File: src/rtl/nrisc_dmem_arbiter.sv
// Data-memory port arbiter for the nRisc core: shares one synchronous-read RAM
// between the core load/store path and a host/debug port, stalling the core as needed.
module nrisc_dmem_arbiter #(
    parameter int HOST_WAIT_MAX = 4,
    parameter int ADDR_W        = 8,
    parameter int DATA_W        = 8
) (
    input  logic              Clock,
    input  logic              Reset,
    input  logic              CoreRead,
    input  logic              CoreWrite,
    input  logic [ADDR_W-1:0] CoreAddr,
    input  logic [DATA_W-1:0] CoreWData,
    output logic [DATA_W-1:0] CoreRData,
    output logic              CoreStall,
    input  logic              HostReq,
    input  logic              HostWe,
    input  logic [ADDR_W-1:0] HostAddr,
    input  logic [DATA_W-1:0] HostWData,
    output logic              HostGnt,
    output logic [DATA_W-1:0] HostRData,
    output logic              HostValid,
    output logic [ADDR_W-1:0] MemAddr,
    output logic [DATA_W-1:0] MemWData,
    output logic              MemWrite,
    output logic              MemRead,
    input  logic [DATA_W-1:0] MemRData
);

    typedef enum logic [1:0] {
        IDLE    = 2'd0,
        CORE_RD = 2'd1,
        HOST_RD = 2'd2
    } state_t;

    localparam logic [3:0] WAIT_MAX = 4'(HOST_WAIT_MAX);

    state_t     state_r;
    state_t     nextState_s;
    logic [3:0] starveCnt_r;
    logic [3:0] starveNext_s;
    logic       coreReq_s;
    logic       coreWins_s;
    logic       hostWins_s;

    // Request decode and priority: the host only overrides the core once starved.
    always_comb begin
        coreReq_s  = CoreRead | CoreWrite;
        coreWins_s = coreReq_s & (~HostReq | (starveCnt_r < WAIT_MAX));
        hostWins_s = HostReq & (~coreReq_s | (starveCnt_r == WAIT_MAX));
    end

    // Next-state, starvation counter and memory/handshake outputs.
    always_comb begin
        nextState_s  = state_r;
        starveNext_s = starveCnt_r;
        MemAddr      = {ADDR_W{1'b0}};
        MemWData     = {DATA_W{1'b0}};
        MemWrite     = 1'b0;
        MemRead      = 1'b0;
        HostGnt      = 1'b0;
        CoreStall    = 1'b0;
        CoreRData    = {DATA_W{1'b0}};
        if (!Reset) begin
            nextState_s  = IDLE;
            starveNext_s = 4'd0;
        end else begin
            case (state_r)
                IDLE: begin
                    if (coreWins_s) begin
                        MemAddr = CoreAddr;
                        // A simultaneous read and write is a write.
                        if (CoreWrite) begin
                            MemWrite = 1'b1;
                            MemWData = CoreWData;
                        end else begin
                            MemRead     = 1'b1;
                            CoreStall   = 1'b1;
                            nextState_s = CORE_RD;
                        end
                        if (HostReq && (starveCnt_r < WAIT_MAX)) begin
                            starveNext_s = starveCnt_r + 4'd1;
                        end else begin
                            starveNext_s = starveCnt_r;
                        end
                    end else if (hostWins_s) begin
                        HostGnt      = 1'b1;
                        MemAddr      = HostAddr;
                        CoreStall    = coreReq_s;
                        starveNext_s = 4'd0;
                        if (HostWe) begin
                            MemWrite = 1'b1;
                            MemWData = HostWData;
                        end else begin
                            MemRead     = 1'b1;
                            nextState_s = HOST_RD;
                        end
                    end else begin
                        nextState_s = IDLE;
                    end
                end
                CORE_RD: begin
                    CoreRData   = MemRData;
                    nextState_s = IDLE;
                end
                HOST_RD: begin
                    CoreStall   = coreReq_s;
                    nextState_s = IDLE;
                end
                default: begin
                    nextState_s = IDLE;
                end
            endcase
        end
    end

    // State, starvation counter and registered host read return.
    always_ff @(posedge Clock) begin
        if (!Reset) begin
            state_r     <= IDLE;
            starveCnt_r <= 4'd0;
            HostRData   <= {DATA_W{1'b0}};
            HostValid   <= 1'b0;
        end else begin
            state_r     <= nextState_s;
            starveCnt_r <= starveNext_s;
            HostValid   <= (state_r == HOST_RD);
            if (state_r == HOST_RD) begin
                HostRData <= MemRData;
            end else begin
                HostRData <= HostRData;
            end
        end
    end

endmodule

File: config.mk
export PLATFORM = ihp-sg13g2
export DESIGN_NAME = nrisc_dmem_arbiter
export DESIGN_NICKNAME = d
export VERILOG_FILES = /design/src/rtl/nrisc_dmem_arbiter.sv
export SDC_FILE = /design/constraint.sdc
export NUM_CORES = 1
export LEC_CHECK = 0
export ABC_CLOCK_PERIOD_IN_PS = 1000
export BUFFER_PORTS_ARGS = -buffer_cell sg13g2_buf_2
export CAP_MARGIN = 20
export CELL_PAD_IN_SITES_DETAIL_PLACEMENT = 1
export CELL_PAD_IN_SITES_GLOBAL_PLACEMENT = 1
export CORE_MARGIN = 17
export CORE_UTILIZATION = 27
export CTS_CLUSTER_SIZE = 7
export DETAILED_ROUTE_END_ITERATION = 8
export PLACE_DENSITY_LB_ADDON = 0.25
export SYNTH_ARGS = -nofsm -noshare
export SYNTH_HDL_FRONTEND = slang
export SYNTH_SLANG_ARGS = --single-unit
File: constraint.sdc
create_clock -name Clock -period 1 [get_ports Clock]
set_clock_uncertainty 0.15 [all_clocks]
set_input_delay 0.15 -clock Clock [delete_from_list [all_inputs] [get_ports Clock]]
set_output_delay 0.15 -clock Clock [all_outputs]
set_load 0.01 [all_outputs]
==> qor_table.md, run 1 <==
| Stage | Metric | Value |
|---|---|---|
| timing | Worst slew margin | 92.4% |
| synth | Dominant cell type by area after synthesis | dfrbpq_1 |
| power and ir drop | Clock network power share | 23.8% |
| final layout | Final Net Count | 343 |
| synth | Number of distinct library cells after synthesis | 21 |
| routing | Post-route Metal2 wirelength | 3480 um |
| placement | Worst slack at placement | -0.250 ns |
| power and ir drop | Power density over the cells | 431 nW/um^2 |
| placement | Placer congestion estimate | 0.566 |
| critical path | Required time of the critical path | 0.70 ns |
| power and ir drop | Combinational group share of total power | 20.4% |
| clock network | Number of buffers between clock root and the deepest sink | 2 |
| die | Core area | 6630 um^2 |
| global routing | Antenna violations before repair | 0 |
| die | Count of inserted tapcells | 0 |
| synth | Compound-Gate Fraction of Synth Area | 16.5% |
| final layout | Layout cell share with drive strength beyond 1 | 41.4% |
| global routing | Most used routing layer in global routing | Metal2 |
| critical path | Worst Path Max Fanout | 8 |
| timing | Final worst-path setup slack | -0.446 ns |
| die | Die boundary height | 118 um |
| routing | Total DRC errors in the routed layout | 0 |
| synth | Main combinational cell family by area after synthesis | simple AND/OR/NAND/NOR gates |
| final layout | Antenna diode count | 0 |
| global routing | Global-route usage over all layers | 6.50% |
| synth | Proportion of netlist area held by the largest area contributor | 38.6% |
| timing | Final number of setup-violating endpoints | 33 |
| synth | Area share of xor/xnor cells in the synthesized design | 0% |
| clock network | CTS clk-pin slew, worst paths | 0.04 ns |
| clock network | Clock tree root driver cell | buf_4 |
| die | Initial core utilization | 28.7% |
| timing | Slew at the pin closest to its max-slew limit | 0.190 ns |
| global routing | Global-route wire length before repair | 10,100 um |
| routing | First DRT Iteration DRCs | 58 |
| power and ir drop | Largest voltage drop on the vdd net | 3.60 mV |
| routing | Avg Vias per Cell | 4.84 |
| global routing | Overflow after GRT | 0 |
| power and ir drop | Total internal power | 0.00119 W |
| placement | Port buffer count | 82 |
| die | Number of cell rows | 21 |
| power and ir drop | Switching component of the power | 0.000299 W |
| clock network | Clock buffer count from CTS | 5 |
| global routing | Global-route Metal4 utilization | 0.136% |
| synth | Post-synthesis simple-gate area fraction | 36.3% |
| power and ir drop | PnR Total Power | 0.00149 W |
| critical path | Critical Path End Type | primary output |
| routing | Count of TritonRoute iterations in the first routing pass | 4 |
| routing | Overall via count from detail_route | 1,438 |
| critical path | Arrival time at the worst endpoint | 1.15 ns |
| routing | Detail Route Antenna Nets | 0 |
| synth | Post-synthesis cell count | 154 |
| global routing | Via count of the first global-routing pass | 1,555 |
| timing | Post-route clock period utilization | 145% |
| synth | Summed instance area of the synthesized netlist | 1910 um^2 |
| run status | Violated checks | setup timing |
| timing | Final-report max-slew violation count | 0 |
| synth | Proportion of synthesized area in mux cells | 0% |
| routing | Wire length on Metal4 | 96 um |
| final layout | Layout-stage area growth over the synthesis result | 81.3% |
| timing | Number of failing hold endpoints at the final stage | 0 |
| routing | Wire length after detailed routing | 6640 um |
| critical path | Worst Setup Start Kind | flop |
| timing | Unrepaired setup endpoints after global routing | true |
| global routing | Pin count of the biggest net entering global routing | 9 |
| synth | Count of yosys warnings during synthesis | 1 |
| critical path | Worst setup path category | flop to primary output |
| synth | Synthesized area per cell | 12.4 um^2 |
| clock network | TritonCTS clock tree | built |
| placement | Half-perimeter wire length after placement | 5350 um |
| power and ir drop | Net Sw Frac | 20.1% |
| synth | Flip-flop and latch count after synthesis | 15 |
| synth | Sequential element share of the synthesized area | 38.6% |
| clock network | H-tree depth | 2 |
| die | I/O pin total | 83 |
| die | Die Width | 118 um |
| die | Total Die Area | 13,900 um^2 |
| timing | Max frequency | 0.692 GHz |
| power and ir drop | Leakage power summed over all cells | 190 nW |
| flow run | Max-cap viol count | 0 |
| global routing | GR Layer Usage Metal2 | 15.7% |
| routing | DR WL Metal3 | 3060 um |
| routing | WL per Instance | 22.4 um |
| clock network | Clock Sinks | 15 |
| global routing | Metal3 global-route usage | 10.8% |
| power and ir drop | Power share of the sequential group | 55.8% |
| clock network | Clock insertion delay at the later pin of the skew report | 0.18 ns |
| min path | Worst min-delay path class | input port to flop |
| final layout | Top library cells by usage in the layout, fill and taps aside | 85 x buf_2, 30 x nand2_1, 24 x buf_1, 22 x o21ai_1, 16 x inv_1 |
| timing | Post-layout min period | 1.45 ns |
| run status | Status | complete, but fails checks |
| final layout | Most common library cell in the layout ignoring fill and taps | buf_2 |
| timing | Max-fanout violation count | 0 |
| synth | Largest cells by area after synthesis | dfrbpq_1 39%, nand2_1 13%, o21ai_1 10%, nand2b_1 5.7%, a21oi_1 5.2% |
-- power by group through the flow --
stage	Combinational [W]	Sequential (W)	Clock, W
6_report	0.000304	0.000832	0.000355
5_1_grt	0.000336	0.000831	0.000397
4_1_cts	0.000288	0.000830	0.000364
3_5_place_dp	0.000262	0.000839	0
3_3_place_gp	0.000257	0.000839	0
2_1_floorplan	0.0000992	0.000842	0
-- per-layer routing --
layer,vias to the layer above,share of wire [%]
Metal1,781,-
Metal2,644,52
Metal3,13,46
Metal4,0,1.4
Metal5,-,0
-- registers in the layout, indices dropped and copies added, names as in the netlist --
| signal | cells |
|---|---|
| HostRData | 8 |
| starveCnt_r | 4 |
| state_r | 2 |
| HostValid | 1 |
-- critical path, cell delays in order (launching register included) --
cell and delay (ns):
dfrbpq_2 0.18, nand2b_1 0.11, o21ai_1 0.13, nand4_1 0.13, buf_4 0.13, buf_8 0.09
o21ai_1 0.09, buf_2 0.11
-- final cells by class --
class,count,area [um^2]
multi-input combinational,114,1070
clock inverter,1,5.44
tie,15,109
clock buffer,6,79.8
timing repair buffer,129,1350
sequential,15,744
fill,516,3180
inverter,17,99.8
-- path summary, 6_finish.rpt --
check | startpoint | slack [ns] | endpoint | cells past startpoint
worst max-delay path | starveCnt_r[0]$_SDFFE_PN0P_ | -0.45 | MemWData[1] | 7
worst min-delay path | HostWe | 0.04 | state_r[1]$_SDFFE_PN0P_ | 3
worst max register to register | starveCnt_r[2]$_SDFFE_PN0P_ | -0.12 | state_r[0]$_SDFFE_PN0P_ | 6
worst min register to register | HostRData[7]$_SDFFE_PN0P_ | 0.15 | HostRData[7]$_SDFFE_PN0P_ | 2
-- through the flow --
step	cell area, um^2	hold WS, ns	util [%]	setup TNS [ns]	std cells
global placement	3040	0.142	45.9	-4.35	279
floorplan	2010	0.0955	-	-1.72	168
CTS	3330	0.00124	50.2	-10.35	294
detailed placement	3040	0.146	45.9	-5.19	279
finish	3450	0.0417	52.1	-10.40	297
global route	3450	0.0447	52.1	-14.13	297
-- cell families after synthesis --
logic type             Yosys count
AND/OR/NAND/NOR                 80
AO/OA/AOI/OAI                   34
flip-flops                      15
other                            1
buffers and inverters           24
-- what timing repair did --
| item | CTS | global route |
|---|---|---|
| pin swaps | 3 | 4 |
| setup buffers | 2 | 3 |
| gates resized for setup | 17 | 14 |
| hold buffers | 6 | 2 |
| hold endpoints to repair | 6 | 2 |
| endpoints found under the setup margin | 41 | 42 |
-- cells in the mapped netlist (all sizes together) --
cell and instances:
nand2 33, o21ai 22, inv 17, dfrbpq 15, nand2b 12, a21oi 11
and2 9, buf 7, nor2 7, nor3 4, and4 3, nand3b 3
nand3 2, nand4 2, nor2b 2, or2 2, a221oi 1, and3 1
tiehi 1
No activity file was read; power rests on OpenSTA's default activity.
==> inputs of run 2 (changes only) <==
- CELL_PAD_IN_SITES_GLOBAL_PLACEMENT: 1 -> 2
- CORE_UTILIZATION: 27 -> 20
==> run 2 against run 1 <==
  * The flow still finishes with violations (setup timing)
  * Clock power about the same
  * Via count decreased by 2.7%
  * First-iteration DRC count decreased by 33%
  * Non-clock buffer count decreased by 1
  * Sequential power about the same
  * Wire length increased by 1.2%
  * Fmax decreased by 2.5%
  * Combinational power increased by 3%
  * Critical path depth unchanged
  * Largest cell class unchanged
==> qor_table.md, run 2 (same netlist as run 1, synthesis figures left out) <==
| Stage | Metric | Value | vs previous |
|---|---|---|---|
| timing | Final-report max-slew violation count | 0 | unchanged |
| critical path | Required time of the critical path | 0.70 ns | about the same |
| final layout | Final design utilization | 38.8% | was 52.1% |
| placement | Half-perimeter wire length after placement | 5480 um | was 5350 um |
| critical path | Longest individual stage delay on the worst path | 0.19 ns | was 0.18 ns |
| timing | Final worst-path setup slack | -0.483 ns | was -0.446 ns |
| die | I/O pin total | 83 | unchanged |
| die | Die Width | 132 um | was 118 um |
| routing | Wire length after detailed routing | 6720 um | was 6640 um |
| timing | Post-route clock period utilization | 148% | was 145% |
| run status | Violated checks | setup timing | unchanged |
| global routing | Global-route usage over all layers | 5.23% | was 6.50% |
| final layout | Final cell count without fillers | 296 | was 297 |
| final layout | Antenna diode count | 0 | unchanged |
| critical path | Cells along the critical path | or2_1 -> o21ai_1 -> nand4_1 -> buf_4 -> buf_4 -> o21ai_1 -> buf_2 | was nand2b_1 -> o21ai_1 -> nand4_1 -> buf_4 -> buf_8 -> o21ai_1 -> buf_2 |
| critical path | Worst Setup Start Kind | flop | unchanged |
| timing | Worst slew margin | 91.7% | was 92.4% |
| placement | Placer congestion estimate | 0.554 | was 0.566 |
| final layout | Largest registers | HostRData x8, starveCnt_r x4, state_r x2 | unchanged |
| run status | Status | complete, but fails checks | unchanged |
| flow run | Max-cap viol count | 0 | unchanged |
| routing | Count of TritonRoute iterations in the first routing pass | 4 | unchanged |
| power and ir drop | Power density over the cells | 423 nW/um^2 | was 431 nW/um^2 |
| global routing | Overflow after GRT | 0 | unchanged |
| timing | Max-fanout violation count | 0 | unchanged |
| power and ir drop | Largest voltage drop on the vdd net | 2.86 mV | was 3.60 mV |
| clock network | Clock Sinks | 15 | unchanged |
| placement | Port buffer count | 82 | unchanged |
| critical path | Count of buffer and inverter cells on the critical path | 3 | unchanged |
| routing | Avg Vias per Cell | 4.73 | was 4.84 |
| timing | Number of failing hold endpoints at the final stage | 0 | unchanged |
| global routing | Pin count of the biggest net entering global routing | 9 | unchanged |
| global routing | Antenna violations before repair | 0 | unchanged |
| timing | Final number of setup-violating endpoints | 34 | was 33 |
| power and ir drop | Leakage power summed over all cells | 347 nW | was 190 nW |
| final layout | Layout cell share with drive strength beyond 1 | 43.6% | was 41.4% |
| clock network | Number of buffers between clock root and the deepest sink | 2 | unchanged |
| global routing | Global-route wire length before repair | 10,000 um | was 10,100 um |
| routing | Total DRC errors in the routed layout | 0 | unchanged |
| placement | Worst slack at placement | -0.259 ns | was -0.250 ns |
| timing | Max frequency | 0.675 GHz | was 0.692 GHz |
| critical path | Critical Path End Type | primary output | unchanged |
| clock network | TritonCTS clock tree | built | unchanged |
| die | Initial core utilization | 20.8% | was 28.7% |
| routing | Detail Route Antenna Nets | 0 | unchanged |
| timing | Unrepaired setup endpoints after global routing | true | unchanged |
| timing | Summed negative setup slack over all endpoints | -10.89 ns | was -10.40 ns |
| final layout | Top library cells by usage in the layout, fill and taps aside | 86 x buf_2, 28 x nand2_1, 22 x o21ai_1, 19 x buf_1, 16 x inv_1 | was 85 x buf_2, 30 x nand2_1, 24 x buf_1, 22 x o21ai_1, 16 x inv_1 |
| placement | Placed cell area | 3040 um^2 | about the same |
| global routing | Via count of the first global-routing pass | 1,575 | was 1,555 |
| critical path | Critical path's top delay family | buffers and inverters | unchanged |
| clock network | Clock tree root driver cell | buf_4 | unchanged |
| die | Count of inserted tapcells | 0 | unchanged |
| critical path | Master of the slowest instance on the critical path | dfrbpq_2 | unchanged |
| clock network | Clock buffer count from CTS | 5 | unchanged |
| die | Core area | 9160 um^2 | was 6630 um^2 |
| critical path | Arrival time at the worst endpoint | 1.18 ns | was 1.15 ns |
| critical path | Worst Path Max Fanout | 6 | was 8 |
| clock network | H-tree depth | 2 | unchanged |
| min path | Worst min-delay path class | input port to flop | unchanged |
| clock network | Clock insertion delay at the later pin of the skew report | 0.18 ns | about the same |
| final layout | Number of flip-flops in the largest register | 8 | unchanged |
| final layout | Final Net Count | 342 | was 343 |
| routing | First DRT Iteration DRCs | 39 | was 58 |
| final layout | Fill cell instance count of the final layout | 697 | was 516 |
| clock network | CTS clk-pin slew, worst paths | 0.04 ns | about the same |
| routing | WL per Instance | 22.7 um | was 22.4 um |
| final layout | Most flop-heavy register | HostRData | unchanged |
| die | Number of cell rows | 25 | was 21 |
| final layout | Total non-filler cell area in the finished layout | 3550 um^2 | was 3450 um^2 |
| final layout | Most common library cell in the layout ignoring fill and taps | buf_2 | unchanged |
| routing | Overall via count from detail_route | 1,399 | was 1,438 |
| die | Total Die Area | 17,300 um^2 | was 13,900 um^2 |
| placement | Cell count after placement | 276 | was 279 |
| timing | Slew at the pin closest to its max-slew limit | 0.208 ns | was 0.190 ns |
| critical path | Worst setup path category | flop to primary output | unchanged |
| die | Die boundary height | 132 um | was 118 um |
| timing | Post-layout min period | 1.48 ns | was 1.45 ns |
| final layout | Layout-stage area growth over the synthesis result | 86.4% | was 81.3% |
[run 2: final cells by class]
class	count	area, um^2	area share [%]
repair buffers	128	1440	40.6
multi-input cells	114	1070	30.1
flip-flops and latches	15	744	21.0
tie cells	15	109	3.07
inverters	17	99.8	2.81
clock buffers	6	79.8	2.25
clock inverters	1	5.44	0.153
[run 2: final timing paths]
check	startpoint	end	slack [ns]	depth (start not counted)
worst min-delay path	MemRData[7]	HostRData[7]$_SDFFE_PN0P_	0.005	3
worst max-delay path	starveCnt_r[3]$_SDFFE_PN0P_	MemWData[0]	-0.48	7
worst max register to register	starveCnt_r[3]$_SDFFE_PN0P_	starveCnt_r[2]$_SDFFE_PN0P_	-0.12	8
worst min register to register	HostRData[6]$_SDFFE_PN0P_	HostRData[6]$_SDFFE_PN0P_	0.15	2
[run 2: timing repair]
action	in CTS	in global routing
setup buffers	6	4
endpoints found under the setup margin	42	42
endpoints found under the hold margin	6	1
hold buffers	6	1
gates cloned	0	0
pin swaps	19	7
gates resized for setup	15	26
[run 2: metrics by stage]
stage	power, W	hold WS, ns
5_1_grt	0.00158	0.00219
6_report	0.00150	0.00455
3_3_place_gp	0.00111	0.144
4_1_cts	0.00149	0.00197
2_1_floorplan	0.000941	0.0955
3_5_place_dp	0.00111	0.147
[run 2: metal layers]
layer	track usage, %	up-vias	routed length (um)
Metal2	12.7	618	3620
Metal3	8.72	2	3090
Metal1	-	779	-
Metal4	0	0	0
Metal5	0	-	0
[run 2: worst reg2reg max path, stage by stage (launching register included)]
cell and delay [ns]:
dfrbpq_2 0.19, or2_1 0.10, buf_1 0.08, buf_1 0.06
buf_1 0.06, buf_2 0.08, o21ai_1 0.06, a221oi_1 0.14
nand2b_1 0.09
[run 2: where the power goes]
group | internal (W) | switching, W | total, W
registers | 0.000828 | 0.00000429 | 0.000832
clock network | 0.000197 | 0.000158 | 0.000355
logic | 0.000175 | 0.000138 | 0.000314
total | 0.00120 | 0.000300 | 0.00150
==> inputs of run 3 (changes only) <==
- PLACE_DENSITY: not set -> 0.83
- PLACE_DENSITY_LB_ADDON: 0.25 -> not set
==> run 3 against run 2 <==
  * The run still ends with setup timing unresolved
  * Die area unchanged
  * Fmax is 2.9% higher
  * Sequential share of layout area rose by 0.22 points
  * Register-to-register slack hardly changed
  * Largest cell class unchanged
==> qor_table.md, run 3 (same netlist as run 1, synthesis figures left out) <==
| Stage | Metric | Value | vs previous |
|---|---|---|---|
| run status | Status | complete, but fails checks | unchanged |
| run status | Violated checks | setup timing | unchanged |
| flow run | Max-cap viol count | 0 | unchanged |
| die | Die boundary height | 132 um | unchanged |
| critical path | Worst setup path category | flop to primary output | unchanged |
| critical path | Critical path's top delay family | buffers and inverters | unchanged |
| power and ir drop | PnR Total Power | 0.00149 W | was 0.00150 W |
| placement | Placer congestion estimate | 0.580 | was 0.554 |
| final layout | Layout cell share with drive strength beyond 1 | 45.8% | was 43.6% |
| timing | Post-route clock period utilization | 144% | was 148% |
| clock network | Number of buffers between clock root and the deepest sink | 2 | unchanged |
| routing | Count of TritonRoute iterations in the first routing pass | 3 | was 4 |
| global routing | Global-route usage over all layers | 5.41% | was 5.23% |
| final layout | Layout-stage area growth over the synthesis result | 84.5% | was 86.4% |
| timing | Max frequency | 0.694 GHz | was 0.675 GHz |
| timing | Final number of setup-violating endpoints | 33 | was 34 |
| final layout | Number of flip-flops in the largest register | 8 | unchanged |
| die | I/O pin total | 83 | unchanged |
| timing | Unrepaired setup endpoints after global routing | true | unchanged |
| power and ir drop | Power density over the cells | 425 nW/um^2 | was 423 nW/um^2 |
| timing | Max-fanout violation count | 0 | unchanged |
| critical path | Master of the slowest instance on the critical path | dfrbpq_2 | unchanged |
| routing | WL per Instance | 22.4 um | was 22.7 um |
| timing | Slew at the pin closest to its max-slew limit | 0.224 ns | was 0.208 ns |
| timing | Number of failing hold endpoints at the final stage | 0 | unchanged |
| clock network | H-tree depth | 2 | unchanged |
| global routing | Antenna violations before repair | 0 | unchanged |
| global routing | Overflow after GRT | 0 | unchanged |
| die | Initial core utilization | 20.8% | unchanged |
| critical path | Arrival time at the worst endpoint | 1.14 ns | was 1.18 ns |
| critical path | Longest individual stage delay on the worst path | 0.21 ns | was 0.19 ns |
| global routing | Via count of the first global-routing pass | 1,549 | was 1,575 |
| final layout | Final design utilization | 38.4% | was 38.8% |
| critical path | Cell depth of the worst setup path | 7 | unchanged |
| power and ir drop | Largest voltage drop on the vdd net | 3.38 mV | was 2.86 mV |
| global routing | Pin count of the biggest net entering global routing | 9 | unchanged |
| timing | Summed negative setup slack over all endpoints | -9.98 ns | was -10.89 ns |
| routing | Detail Route Antenna Nets | 0 | unchanged |
| final layout | Antenna diode count | 0 | unchanged |
| timing | Final worst-path setup slack | -0.440 ns | was -0.483 ns |
| min path | Startpoint of the tightest hold check path | MemRData[6] | was MemRData[7] |
| timing | Worst slew margin | 91.1% | was 91.7% |
| critical path | Required time of the critical path | 0.70 ns | about the same |
| clock network | Clock tree root driver cell | buf_4 | unchanged |
| critical path | Worst Setup Start Kind | flop | unchanged |
| placement | Worst slack at placement | -0.251 ns | was -0.259 ns |
| placement | Port buffer count | 82 | unchanged |
| critical path | Cells along the critical path | nand2b_1 -> o21ai_1 -> nand4_1 -> buf_4 -> buf_4 -> o21ai_1 -> buf_2 | was or2_1 -> o21ai_1 -> nand4_1 -> buf_4 -> buf_4 -> o21ai_1 -> buf_2 |
| critical path | Cells on worst reg2reg path | 6 | was 8 |
| min path | Number of cells traversed by the worst hold path | 3 | unchanged |
| routing | Overall via count from detail_route | 1,405 | was 1,399 |
| final layout | Largest registers | HostRData x8, starveCnt_r x4, state_r x2 | unchanged |
| timing | Final-report max-slew violation count | 0 | unchanged |
| die | Number of cell rows | 25 | unchanged |
| critical path | Critical Path End Type | primary output | unchanged |
| placement | Half-perimeter wire length after placement | 5480 um | about the same |
| routing | First DRT Iteration DRCs | 39 | unchanged |
| clock network | CTS clk-pin slew, worst paths | 0.04 ns | about the same |
| final layout | Top library cells by usage in the layout, fill and taps aside | 90 x buf_2, 25 x buf_1, 24 x nand2_1, 22 x o21ai_1, 16 x inv_1 | was 86 x buf_2, 28 x nand2_1, 22 x o21ai_1, 19 x buf_1, 16 x inv_1 |
| critical path | Startpoint of the worst register-to-register path | state_r[0]$_SDFFE_PN0P_ | was starveCnt_r[3]$_SDFFE_PN0P_ |
| routing | Avg Vias per Cell | 4.67 | was 4.73 |
| final layout | Most flop-heavy register | HostRData | unchanged |
| die | Total Die Area | 17,300 um^2 | unchanged |
| critical path | Count of buffer and inverter cells on the critical path | 3 | unchanged |
| critical path | Worst Path Max Fanout | 6 | unchanged |
| clock network | Clock insertion delay at the later pin of the skew report | 0.18 ns | about the same |
| min path | Worst min-delay path class | input port to flop | unchanged |
| critical path | Launching element of the worst setup path | starveCnt_r[2]$_SDFFE_PN0P_ | was starveCnt_r[3]$_SDFFE_PN0P_ |
| power and ir drop | Leakage power summed over all cells | 342 nW | was 347 nW |
| die | Die Width | 132 um | unchanged |
| routing | Wire length after detailed routing | 6740 um | was 6720 um |
| die | Count of inserted tapcells | 0 | unchanged |
| global routing | Global-route wire length before repair | 10,300 um | was 10,000 um |
| clock network | Clock buffer count from CTS | 5 | unchanged |
| timing | Post-layout min period | 1.44 ns | was 1.48 ns |
| timing | Final worst hold slack | 0.00903 ns | was 0.00455 ns |
| die | Core area | 9160 um^2 | unchanged |
| clock network | TritonCTS clock tree | built | unchanged |
| clock network | Clock Sinks | 15 | unchanged |
| routing | Total DRC errors in the routed layout | 0 | unchanged |
| final layout | Final Net Count | 347 | was 342 |
| final layout | Most common library cell in the layout ignoring fill and taps | buf_2 | unchanged |
## run 3: changes by cell type in the layout (fill, tap and decap cells not counted), sizes merged
cell	previous run	this run
buf	127	132
## run 3: cell type report
class / count / area [um^2]
Inverter: 17 / 99.8
Clock inverter: 1 / 5.44
Clock buffer: 6 / 79.8
Fill cell: 726 / 5650
Timing Repair Buffer: 133 / 1360
Tie cell: 15 / 109
Sequential cell: 15 / 744
Multi-Input combinational cell: 114 / 1120
## run 3: worst min-delay path, delay by kind of cell
kind | cells | cell delay [ns]
buffers and inverters | 1 | 0.07
AND/OR/NAND/NOR | 1 | 0.04
AO/OA/AOI/OAI | 1 | 0.05
## run 3: where the power goes
group,internal [W],switching (W)
combinational,0.000165,0.000141
sequential,0.000828,0.00000382
clock,0.000197,0.000158
total,0.00119,0.000303
## run 3: metal layers
metal / GRT usage [%] / vias to the layer above / wire, um
Metal1: - / 793 / -
Metal2: 13.5 / 612 / 3630
Metal3: 8.72 / 0 / 3110
Metal4: 0 / 0 / 0
Metal5: 0 / - / 0
## run 3: final timing paths
path,end,slack (ns)
worst max-delay path,MemWData[6],-0.44
worst min-delay path,HostRData[6]$_SDFFE_PN0P_,0.009
worst max register to register,starveCnt_r[2]$_SDFFE_PN0P_,-0.13
worst min register to register,HostRData[5]$_SDFFE_PN0P_,0.15
## run 3: what timing repair did
item                                    in CTS  in global routing
hold buffers                                 5                  2
endpoints found under the setup margin      42                 42
pin swaps                                    8                 29
hold endpoints to repair                     5                  2
gates resized for setup                     18                 28
cloned                                       0                  0
setup buffers                                4                  6
## run 3: metrics by stage
| step | cells | cell area [um^2] |
|---|---|---|
| finish | 301 | 3510 |
| floorplan | 168 | 2010 |
| global route | 301 | 3510 |
| global placement | 281 | 3030 |
| detailed placement | 281 | 3030 |
| CTS | 296 | 3310 |
